## src/rtl/piso_serializer.sv

```systemverilog
// piso_serializer: WIDTH-bit parallel-in/serial-out shifter with valid/ready load, DIV-cycle bit period and selectable bit order
// Ports: clk, reset_n (async active-low); load_valid/load_ready/d load handshake; q/q_valid serial
// output; frame_start/frame_done one-cycle framing strobes; busy while a frame is shifting.
// Define PISO_SERIALIZER_DBUF_EN to add a one-word hold buffer for gapless back-to-back frames.
module piso_serializer #(
  parameter int WIDTH = 8,
  parameter int DIV = 1,
  parameter bit LSB_FIRST = 1'b0
) (
  input  logic             clk,
  input  logic             reset_n,
  input  logic             load_valid,
  output logic             load_ready,
  input  logic [WIDTH-1:0] d,
  output logic             q,
  output logic             q_valid,
  output logic             frame_start,
  output logic             frame_done,
  output logic             busy
);
  localparam int BW = $clog2(WIDTH);
  localparam int DW = (DIV > 1) ? $clog2(DIV) : 1;
  localparam logic [BW-1:0] BIT_LAST = BW'(WIDTH - 1);
  localparam logic [DW-1:0] DIV_LAST = DW'(DIV - 1);
  typedef enum logic {IDLE, SHIFT} state_t;
  state_t state_q, state_d;
  logic [WIDTH-1:0] sr_q, sr_d, sr_adv;
  logic [BW-1:0] bit_q, bit_d;
  logic [DW-1:0] div_q, div_d;
  logic ready_q, q_q, valid_q, start_q, done_q;
  logic accept, bit_end, last, head_d;
`ifdef PISO_SERIALIZER_DBUF_EN
  logic [WIDTH-1:0] hold_q, hold_d;
  logic hold_full_q, hold_full_d;
`endif
  assign accept  = load_valid && ready_q;
  assign bit_end = (state_q == SHIFT) && (div_q == DIV_LAST);
  assign last    = bit_end && (bit_q == BIT_LAST);
  assign sr_adv  = LSB_FIRST ? (sr_q >> 1) : (sr_q << 1);
  assign head_d  = LSB_FIRST ? sr_d[0] : sr_d[WIDTH-1];
  always_comb begin
    state_d = state_q;
    sr_d = sr_q;
    bit_d = bit_q;
    div_d = div_q;
`ifdef PISO_SERIALIZER_DBUF_EN
    hold_d = hold_q;
    hold_full_d = hold_full_q;
`endif
    if (state_q == IDLE) begin
      if (accept) begin
        state_d = SHIFT;
        sr_d = d;
        bit_d = '0;
        div_d = '0;
      end
    end else begin
      div_d = bit_end ? '0 : div_q + 1'b1;
      bit_d = bit_end ? (last ? '0 : bit_q + 1'b1) : bit_q;
      sr_d = bit_end ? sr_adv : sr_q;
      if (last) begin
`ifdef PISO_SERIALIZER_DBUF_EN
        // A buffered word, or one accepted right at frame end, starts the next frame with no gap.
        if (hold_full_q) begin
          sr_d = hold_q;
          hold_full_d = 1'b0;
        end else if (accept) begin
          sr_d = d;
        end else begin
          state_d = IDLE;
        end
`else
        state_d = IDLE;
`endif
      end
`ifdef PISO_SERIALIZER_DBUF_EN
      else if (accept) begin
        hold_d = d;
        hold_full_d = 1'b1;
      end
`endif
    end
  end
  // Outputs are registered from next-state values so they line up with the state they describe.
  always_ff @(posedge clk or negedge reset_n) begin
    if (!reset_n) begin
      state_q <= IDLE;
      sr_q <= '0;
      bit_q <= '0;
      div_q <= '0;
      ready_q <= 1'b0;
      q_q <= 1'b0;
      valid_q <= 1'b0;
      start_q <= 1'b0;
      done_q <= 1'b0;
`ifdef PISO_SERIALIZER_DBUF_EN
      hold_q <= '0;
      hold_full_q <= 1'b0;
`endif
    end else begin
      state_q <= state_d;
      sr_q <= sr_d;
      bit_q <= bit_d;
      div_q <= div_d;
      q_q <= (state_d == SHIFT) && head_d;
      valid_q <= state_d == SHIFT;
      start_q <= (state_d == SHIFT) && (bit_d == '0) && (div_d == '0);
      done_q <= (state_d == SHIFT) && (bit_d == BIT_LAST) && (div_d == DIV_LAST);
`ifdef PISO_SERIALIZER_DBUF_EN
      hold_q <= hold_d;
      hold_full_q <= hold_full_d;
      ready_q <= !hold_full_d;
`else
      ready_q <= state_d == IDLE;
`endif
    end
  end
  assign load_ready  = ready_q;
  assign q           = q_q;
  assign q_valid     = valid_q;
  assign frame_start = start_q;
  assign frame_done  = done_q;
  assign busy        = valid_q;
endmodule

```

## config.mk

```make
export PLATFORM = asap7
export DESIGN_NAME = piso_serializer
export DESIGN_NICKNAME = d
export VERILOG_FILES = /design/src/rtl/piso_serializer.sv
export SDC_FILE = /design/constraint.sdc
export NUM_CORES = 1
export LEC_CHECK = 0
export ABC_CLOCK_PERIOD_IN_PS = 359
export BUFFER_PORTS_ARGS = -buffer_cell BUFx2_ASAP7_75t_R
export CAP_MARGIN = 20
export CORE_MARGIN = 2.5
export CORE_UTILIZATION = 54
export CORNER = WC
export CTS_CLUSTER_SIZE = 8
export DETAILED_ROUTE_END_ITERATION = 7
export PLACE_DENSITY = 0.86
export SYNTH_ARGS = -nofsm -noshare
export SYNTH_HDL_FRONTEND = slang
export SYNTH_SLANG_ARGS = --single-unit
```

## constraint.sdc

```tcl
# times in ps, capacitances in fF
create_clock -name clk -period 359 [get_ports clk]
set_input_delay 53.85 -clock clk [delete_from_list [all_inputs] [get_ports clk]]
set_output_delay 53.85 -clock clk [all_outputs]
set_load 2 [all_outputs]
```

==> results of run 1 <==
-- synth_stat cells --
cell / number
AO221x1: 1
BUFx6f: 1
BUFx2: 2
AOI21x1: 2
AO21x1: 9
DFFASRHQNx1: 17
AO32x1: 5
OR3x1: 2
OAI21x1: 4
OR4x1: 2
XOR2x2: 1
AND3x1: 4
NAND2x1: 2
INVx1: 17
INVx2: 3
OA211x2: 1
TIEHIx1: 1
AND4x1: 1
NOR2x1: 1
NOR2x2: 1
AND2x2: 1
-- layout by cell type, fill, tap and decap left out, drive strengths merged, types with 2 or more instances in the layout --
cell type	Yosys	routed
TIEHI	1	17
AOI21	2	2
OAI21	4	4
INV	20	20
OR4	2	2
AND3	4	4
DFFASRHQN	17	17
BUF	3	24
AO32	5	5
NAND2	2	2
NOR2	2	2
OR3	2	2
AO21	9	9
-- metal layers --
metal  share of wire [%]  GRT usage, %
M2                    36         5.592
M3                    46         5.707
M4                   9.7         1.622
M5                   7.4         1.686
M6                     0             0
M7                     0             0
-- worst min path at each step --
stage | from | end | slack [ps] | cells after the start
6_report | d[0] | sr_q[0] | 13 | 2
5_1_grt | d[0] | sr_q[0] | 11 | 2
4_1_cts | d[0] | sr_q[0] | 13 | 2
3_5_place_dp | reset_n | sr_q[5] | 75 | 1
3_3_place_gp | reset_n | sr_q[5] | 74 | 1
2_1_floorplan | reset_n | bit_q[0] | 26 | 0
-- timing repair --
item / CTS / global route
hold buffers: 1 / 0
resized for setup: 0 / 0
hold endpoints to repair: 17 / 0
setup buffers: 1 / 0
setup endpoints to repair: 2 / 0
-- power by group --
part,switching (mW),total (mW),internal (mW),leakage (nW)
clock,0.0127,0.0215,0.00881,3.77
sequential,0.0118,0.0707,0.0589,35.2
combinational,0.0391,0.0717,0.0325,87.0
total,0.0636,0.164,0.100,126
-- cells by family (layout without fill, tap and decap cells) --
group,Yosys count,in the layout,synth area share (%)
buf+inv,23,44,10.51
compound gates,22,22,20.25
flops,17,17,55.95
simple gates,14,14,11.52
other cells,1,17,0.3797
xor+xnor,1,1,1.392
-- flip-flops by register name (all words and copies together), names as in the netlist --
| signal | count |
|---|---|
| frame_start | 1 |
| div_q | 1 |
| frame_done | 1 |
| load_ready | 1 |
| q | 1 |
| busy | 1 |
| sr_q | 8 |
| bit_q | 3 |
-- metrics by stage --
| step | utilization [%] | area, sq um | hold WS, ps | instances | worst slack (ps) |
|---|---|---|---|---|---|
| after floorplan | - | 12.22 | 25.60 | 94 | 58.79 |
| after global placement | 72.32 | 14.17 | 74.38 | 141 | 45.68 |
| after detailed placement | 72.32 | 14.17 | 75.00 | 141 | 40.37 |
| after CTS | 74.55 | 14.61 | 13.03 | 147 | 13.78 |
| after global routing | 74.55 | 14.61 | 11.21 | 147 | 3.462 |
| final | 74.55 | 14.61 | 13.33 | 147 | 14.69 |
-- cell type report --
| type | instances | area, sq um | area share (%) |
|---|---|---|---|
| Tap cell | 32 | 0.9331 | 6.387 |
| Inverter | 20 | 0.9185 | 6.287 |
| Sequential cell | 17 | 6.444 | 44.11 |
| Clock buffer | 4 | 0.2916 | 1.996 |
| Multi-Input combinational cell | 37 | 3.820 | 26.15 |
| Tie cell | 17 | 0.7436 | 5.090 |
| Timing Repair Buffer | 20 | 1.458 | 9.980 |
==> impl_metrics.ini, run 1 <==
[logic_synthesis]
synth_seq_cells = 17
yosys.cell_types.count = 21
avgSynthCellArea_sq_um = 0.1477
syn-cell-area_sq_um = 11.52
synth_top_area_share_pct = 55.95
yosysWarnings = 1
yosysSeqAreaShare_pct = 55.95
synth_area_leader_cell = DFFASRHQNx1
syn-instance-count = 78
synth_area_leaders = DFFASRHQNx1, AO21x1, INVx1

[sta]
rsz0062_at_grt = no
setup_viol = 0
maxSlewHeadroom_pct = 65.09
worst_pin_slew_ps = 111.7
max_clock_freq_mhz = 2904
finalSetupTns_ps = 0
fin_skew_ps = 5.186
finalCriticalPeriod_ps = 344.3
min_period_over_period_pct = 95.91
final-hold-violation-count = 0
maxSlewViolCount = 0

[routing]
wl_m2_microns = 79
ant_nets = 0
wl_per_cell_microns = 1.476
m4_length_microns = 21
dr_wl_m3_microns = 100
drc = 0
firstDrtPassIters = 2
wl_microns = 217
vias_per_cell = 5.395
num_vias = 793
drtIter0Drc = 14

[pwr]
vdd_ir_drop_max_mv = 4.223
leakagePower_nw = 126.0
powerDensity_nw_per_um2 = 11220
power.total_uw = 163.9

[clocking]
clock_latency_ps = 64
clk_pin_slew_ps = 43
cts_buffers = 3
htreeDepth = 1
cts_tree = done
cts_buffer_depth = 2
clkSinkCount = 17
cts_root_buffer = BUFx2

[critical_path]
timing.rr.end = sr_q[4]
cpPeakStageDelay_ps = 106
startpoint = busy
crit_fanout = 9
path_cells = INVx2 > BUFx2 > BUFx2
crit_arrival_ps = 290
cp_num_cells = 3
cpMostUsedCell = BUFx2
worstReg2RegStart = busy
rrSetupSlack_ps = 37
critPathBufInv = 3
critPathLaunchType = register
crit_type = reg2out
crit_slowest_cell = DFFASRHQNx1
endpoint = busy
cp_top_family = buffers and inverters
end_kind = output port
required_ps = 305
r2r_cells = 4

[floorplan]
dieArea_sq_um = 92.51
die_w_microns = 9.618
coreArea_sq_um = 19.60
die_h_microns = 9.618
row_count = 16
ios = 17
start_util_pct = 58.78

[run]
drv_cap = 0

[grt]
grt_pass1_wl_microns = 340
grt_max_degree = 18
grt_overflow = 0
grt_pass1_vias = 775
grtUsageTotal_pct = 2.971

[finish]
drive_gt1_share_pct = 26.96
diodes = 0
nets = 127
nFillCells = 115
area_growth_pct = 26.84

[placed_design]
gp_congestion = 0.4824
hpwl_microns = 181.4
port_buffers = 16

[worst_hold_path]
hold_class = in2reg

[run_status]
status = completed
Power figures use the tool's default switching activity.
==> run 2: changes to the inputs <==
CORE_ASPECT_RATIO = 0.7   (was not set)
CORE_UTILIZATION = 50   (was 54)
PLACE_DENSITY = 0.81   (was 0.86)
SLEW_MARGIN = 0   (was not set)
==> run 2 against run 1 <==
  * First-iteration DRC count increased by 71%
  * Non-clock buffer count decreased by 1
  * Global-route usage about the same
  * Register-to-register slack got worse by 12 ps
  * Via count decreased by 0.13%
  * Critical path depth increased by 1
  * Cell count decreased by 3.4%
  * Clock power increased by 2%
  * Power decreased by 0.76%
  * Largest cell class unchanged
==> impl_metrics.ini, run 2 (same netlist as run 1, synthesis figures left out) <==
[run_status]
status = completed

[finish]
multi_input_area_sq_um = 3.820
fin_area_sq_um = 14.42
diodes = 0
nets = 126
area_growth_pct = 25.19
drive_gt1_share_pct = 26.32
nFillCells = 125
final_cell_mix = BUFx2, INVx1, DFFASRHQNx1, TIEHIx1, AO21x1
largest-register = sr_q
reg_top3 = sr_q x8, bit_q x3
ff_latch_area_sq_um = 6.444
final_common_cell = BUFx2
largest_register_ffs = 8

[grt]
grt_pass1_vias = 742
grt_pass1_wl_microns = 359
grt_overflow = 0
grtUsageTotal_pct = 2.961
grt_max_degree = 18

[sta]
maxSlewViolCount = 0
finalSetupTns_ps = 0
final-hold-violation-count = 0
worst_pin_slew_ps = 110.3
rsz0062_at_grt = no
maxSlewHeadroom_pct = 65.52
layout_setup_ws_ps = 25.73
fin_skew_ps = 5.349
min_period_over_period_pct = 92.83
finalCriticalPeriod_ps = 333.3
setup_viol = 0
holdWs_ps = 13.00
max_clock_freq_mhz = 3001

[floorplan]
start_util_pct = 53.74
die_w_microns = 10.74
coreArea_sq_um = 21.43
row_count = 14
ios = 17
die_h_microns = 9.015
dieArea_sq_um = 96.79

[routing]
firstDrtPassIters = 3
drc = 0
ant_nets = 0
drtIter0Drc = 24
vias_per_cell = 5.577
wl_per_cell_microns = 1.563
wl_microns = 222
num_vias = 792

[clocking]
cts_buffers = 3
cts_tree = done
htreeDepth = 1
clock_latency_ps = 65
clk_pin_slew_ps = 45
cts_root_buffer = BUFx2
cts_buffer_depth = 2
clkSinkCount = 17

[run]
drv_cap = 0

[placed_design]
place_area_sq_um = 14.06
gp_congestion = 0.4535
hpwl_microns = 180.7
place_ws_ps = 31.19
port_buffers = 16

[pwr]
power.total_uw = 162.6
leakagePower_nw = 124.7
powerDensity_nw_per_um2 = 11280
vdd_ir_drop_max_mv = 4.487

[critical_path]
crit_fanout = 9
required_ps = 398
critPathLaunchType = register
crit_arrival_ps = 372
crit_type = reg2reg
end_kind = register

[worst_hold_path]
hold_class = in2reg
run 2: cell count changes in the layout (fill, tap and decap cells not counted):
cell	change
BUFx2	-1
run 2: final timing paths:
| path | startpoint | endpoint | slack [ps] | depth (start not counted) |
|---|---|---|---|---|
| setup / recovery | busy | sr_q[1] | 26 | 4 |
| hold / removal | d[0] | sr_q[0] | 13 | 2 |
| setup reg to reg | busy | sr_q[1] | 26 | 4 |
| hold reg to reg | sr_q[7] | sr_q[7] | 83 | 1 |
| max in group asynchronous | reset_n | sr_q[6] | 310 | 2 |
| min in group asynchronous | reset_n | sr_q[4] | 14 | 2 |
run 2: worst max-delay path, cell delays in order (launching register included):
cell and delay [ps]:
DFFASRHQNx1 120, INVx2 43, OR3x1 50, AND2x2 49, AO221x1 43
run 2: power by group:
part           leakage (nW)  internal, mW  switching, mW  total (mW)
clock network          3.77       0.00882         0.0132      0.0220
logic                  85.8        0.0316         0.0378      0.0695
registers              35.2        0.0589         0.0122      0.0711
total                   125        0.0993         0.0632       0.163
run 2: cell type report:
type                       count  area share (%)
sequential                    17           44.69
multi-input combinational     37           26.49
timing repair buffer          19           9.606
inverter                      20           6.370
tap                           28           5.662
tie                           17           5.157
clock buffer                   4           2.022
run 2: what timing repair did:
action                    4_1_cts  5_1_grt
hold buffers                    1        0
hold endpoints to repair       17        0
setup buffers                   0        0
gates resized for setup         0        0
run 2: metal layers:
layer / track usage, % / up-vias / wire length, microns
M3: 5.143 / 46 / 99
M5: 1.216 / 0 / 16
M4: 2.029 / 13 / 26
M1: - / 311 / -
M6: 0 / 0 / 0
M2: 6.252 / 422 / 80
M7: 0 / - / 0
run 2: stage by stage:
step	utilization [%]	instances
2_1_floorplan	-	94
3_3_place_gp	65.58	137
3_5_place_dp	65.58	137
4_1_cts	67.28	142
5_1_grt	67.28	142
6_report	67.28	142
==> run 3: changes to the inputs <==
CORE_ASPECT_RATIO = not set   (was 0.7)
CORE_UTILIZATION = 54   (was 50)
MAX_ROUTING_LAYER = M5   (was not set)
PLACE_DENSITY = 0.86   (was 0.81)
==> run 3 against run 2 <==
  * Critical path depth shrank 1
  * Global-route usage rose by 0.91 points
  * Combinational power increased by 3.2%
  * Flip-flop and latch count unchanged
  * Non-clock buffer count grew 1
  * Via count unchanged
  * Largest cell class unchanged
  * Worst hold slack improved by 0.89 ps
  * Critical path type is now reg2out
  * Cell count rose by 3.5%
  * Fmax down 2.9%
  * Die area is 4.4% lower
==> impl_metrics.ini, run 3 (same netlist as run 1, synthesis figures left out) <==
[run_status]
status = completed

[sta]
fin_skew_ps = 4.886
max_clock_freq_mhz = 2912
finalSetupTns_ps = 0
final-hold-violation-count = 0
layout_setup_ws_ps = 15.65
rsz0062_at_grt = no
finalCriticalPeriod_ps = 343.3
min_period_over_period_pct = 95.64
worst_pin_slew_ps = 112.0
setup_viol = 0
holdWs_ps = 13.89
maxSlewHeadroom_pct = 64.98
maxSlewViolCount = 0

[worst_hold_path]
hold_class = in2reg

[routing]
wl_m2_microns = 78
num_vias = 792
ant_nets = 0
drc = 0
m4_length_microns = 22
firstDrtPassIters = 2
vias_per_cell = 5.388
wl_microns = 217
wl_per_cell_microns = 1.476
drtIter0Drc = 15
dr_wl_m3_microns = 97

[pwr]
powerDensity_nw_per_um2 = 11200
seqPwrFrac_pct = 43.2
switching_share_pct = 38.72
leakagePower_nw = 126.0
vdd_ir_drop_max_mv = 4.218
cellInternalPower_uw = 100.2
power.total_uw = 163.7
pwr-share-clk_pct = 13.0
p_sw_uw = 63.37
combPwrFrac_pct = 43.8

[clocking]
clock_latency_ps = 63
htreeDepth = 1
cts_buffers = 3
cts_buffer_depth = 2
clk_pin_slew_ps = 42
clkSinkCount = 17
cts_resized = 0
cts_root_buffer = BUFx2
cts_tree = done

[floorplan]
die_h_microns = 9.618
dieArea_sq_um = 92.51
coreArea_sq_um = 19.60
start_util_pct = 58.78
ios = 17
die_w_microns = 9.618
row_count = 16

[critical_path]
required_ps = 305
cp_top_family = buffers and inverters
critPathBufInv = 3
crit_fanout = 9
rrSetupSlack_ps = 39
cpMostUsedCell = BUFx2
path_cells = INVx2 > BUFx2 > BUFx2
crit_slowest_cell = DFFASRHQNx1
crit_type = reg2out
end_kind = output port
critPathLaunchType = register
cpPeakStageDelay_ps = 106
crit_arrival_ps = 290

[finish]
largest_register_ffs = 8
drive_gt1_share_pct = 26.96
largest-register = sr_q
reg_top3 = sr_q x8, bit_q x3
area_growth_pct = 26.84
diodes = 0
fin_area_sq_um = 14.61
final_cell_mix = BUFx2, INVx1, DFFASRHQNx1, TIEHIx1, AO21x1
nets = 127
nFillCells = 115
final_core_util_pct = 74.55
final_common_cell = BUFx2
layout.cells.non_filler = 147

[grt]
grt_overflow = 0
grt_pass1_vias = 773
grt_max_degree = 18
grtUsageTotal_pct = 3.873
grt_pass1_wl_microns = 340

[placed_design]
place_inst = 141
hpwl_microns = 181.4
gp_congestion = 0.5320
place_area_sq_um = 14.17
port_buffers = 16
place_ws_ps = 40.34

[run]
drv_cap = 0
## run 3: changes by cell type in the layout (fill, tap and decap cells not counted), sizes merged
| cell | change |
|---|---|
| BUF | +1 |
## run 3: worst paths after layout
check / startpoint / end / cells after the start
max: busy / busy / 3
max reg2reg: busy / sr_q[4] / 4
min in group asynchronous: reset_n / sr_q[5] / 2
min: d[0] / sr_q[0] / 2
min reg2reg: sr_q[7] / sr_q[7] / 1
max in group asynchronous: reset_n / sr_q[6] / 2
## run 3: layout make-up
class                      instances  area, sq um  share of cell area, %
sequential                        17        6.444                  44.11
multi-input combinational         37        3.820                  26.15
inverter                          20       0.9185                  6.287
timing repair buffer              20        1.458                  9.980
tap                               32       0.9331                  6.387
clock buffer                       4       0.2916                  1.996
tie                               17       0.7436                  5.090
## run 3: repair_timing
action / 4_1_cts / 5_1_grt
endpoints found under the hold margin: 17 / 0
hold buffers: 1 / 0
setup endpoints to repair: 2 / 0
setup buffers: 1 / 0
## run 3: power groups by stage
| stage | clock [mW] | combinational (mW) | sequential [mW] |
|---|---|---|---|
| 6_report | 0.0213 | 0.0717 | 0.0707 |
| 5_1_grt | 0.0227 | 0.0754 | 0.0721 |
| 4_1_cts | 0.0214 | 0.0720 | 0.0708 |
| 3_5_place_dp | 0 | 0.0699 | 0.0727 |
| 3_3_place_gp | 0 | 0.0683 | 0.0720 |
| 2_1_floorplan | 0 | 0.0586 | 0.0708 |
## run 3: worst register-to-register path, stage delays in order, from the launching register on
cell and delay [ps]:
DFFASRHQNx1 100, BUFx2 40, AND3x1 71, AO32x1 58, AO21x1 26
## run 3: layer usage
layer | GRT usage (%) | vias up | share of wire [%]
M7 | - | - | 0
M2 | 5.592 | 426 | 36
M6 | - | 0 | 0
M1 | - | 313 | -
M5 | 1.869 | 0 | 8.8
M4 | 1.622 | 12 | 10
M3 | 5.571 | 41 | 45
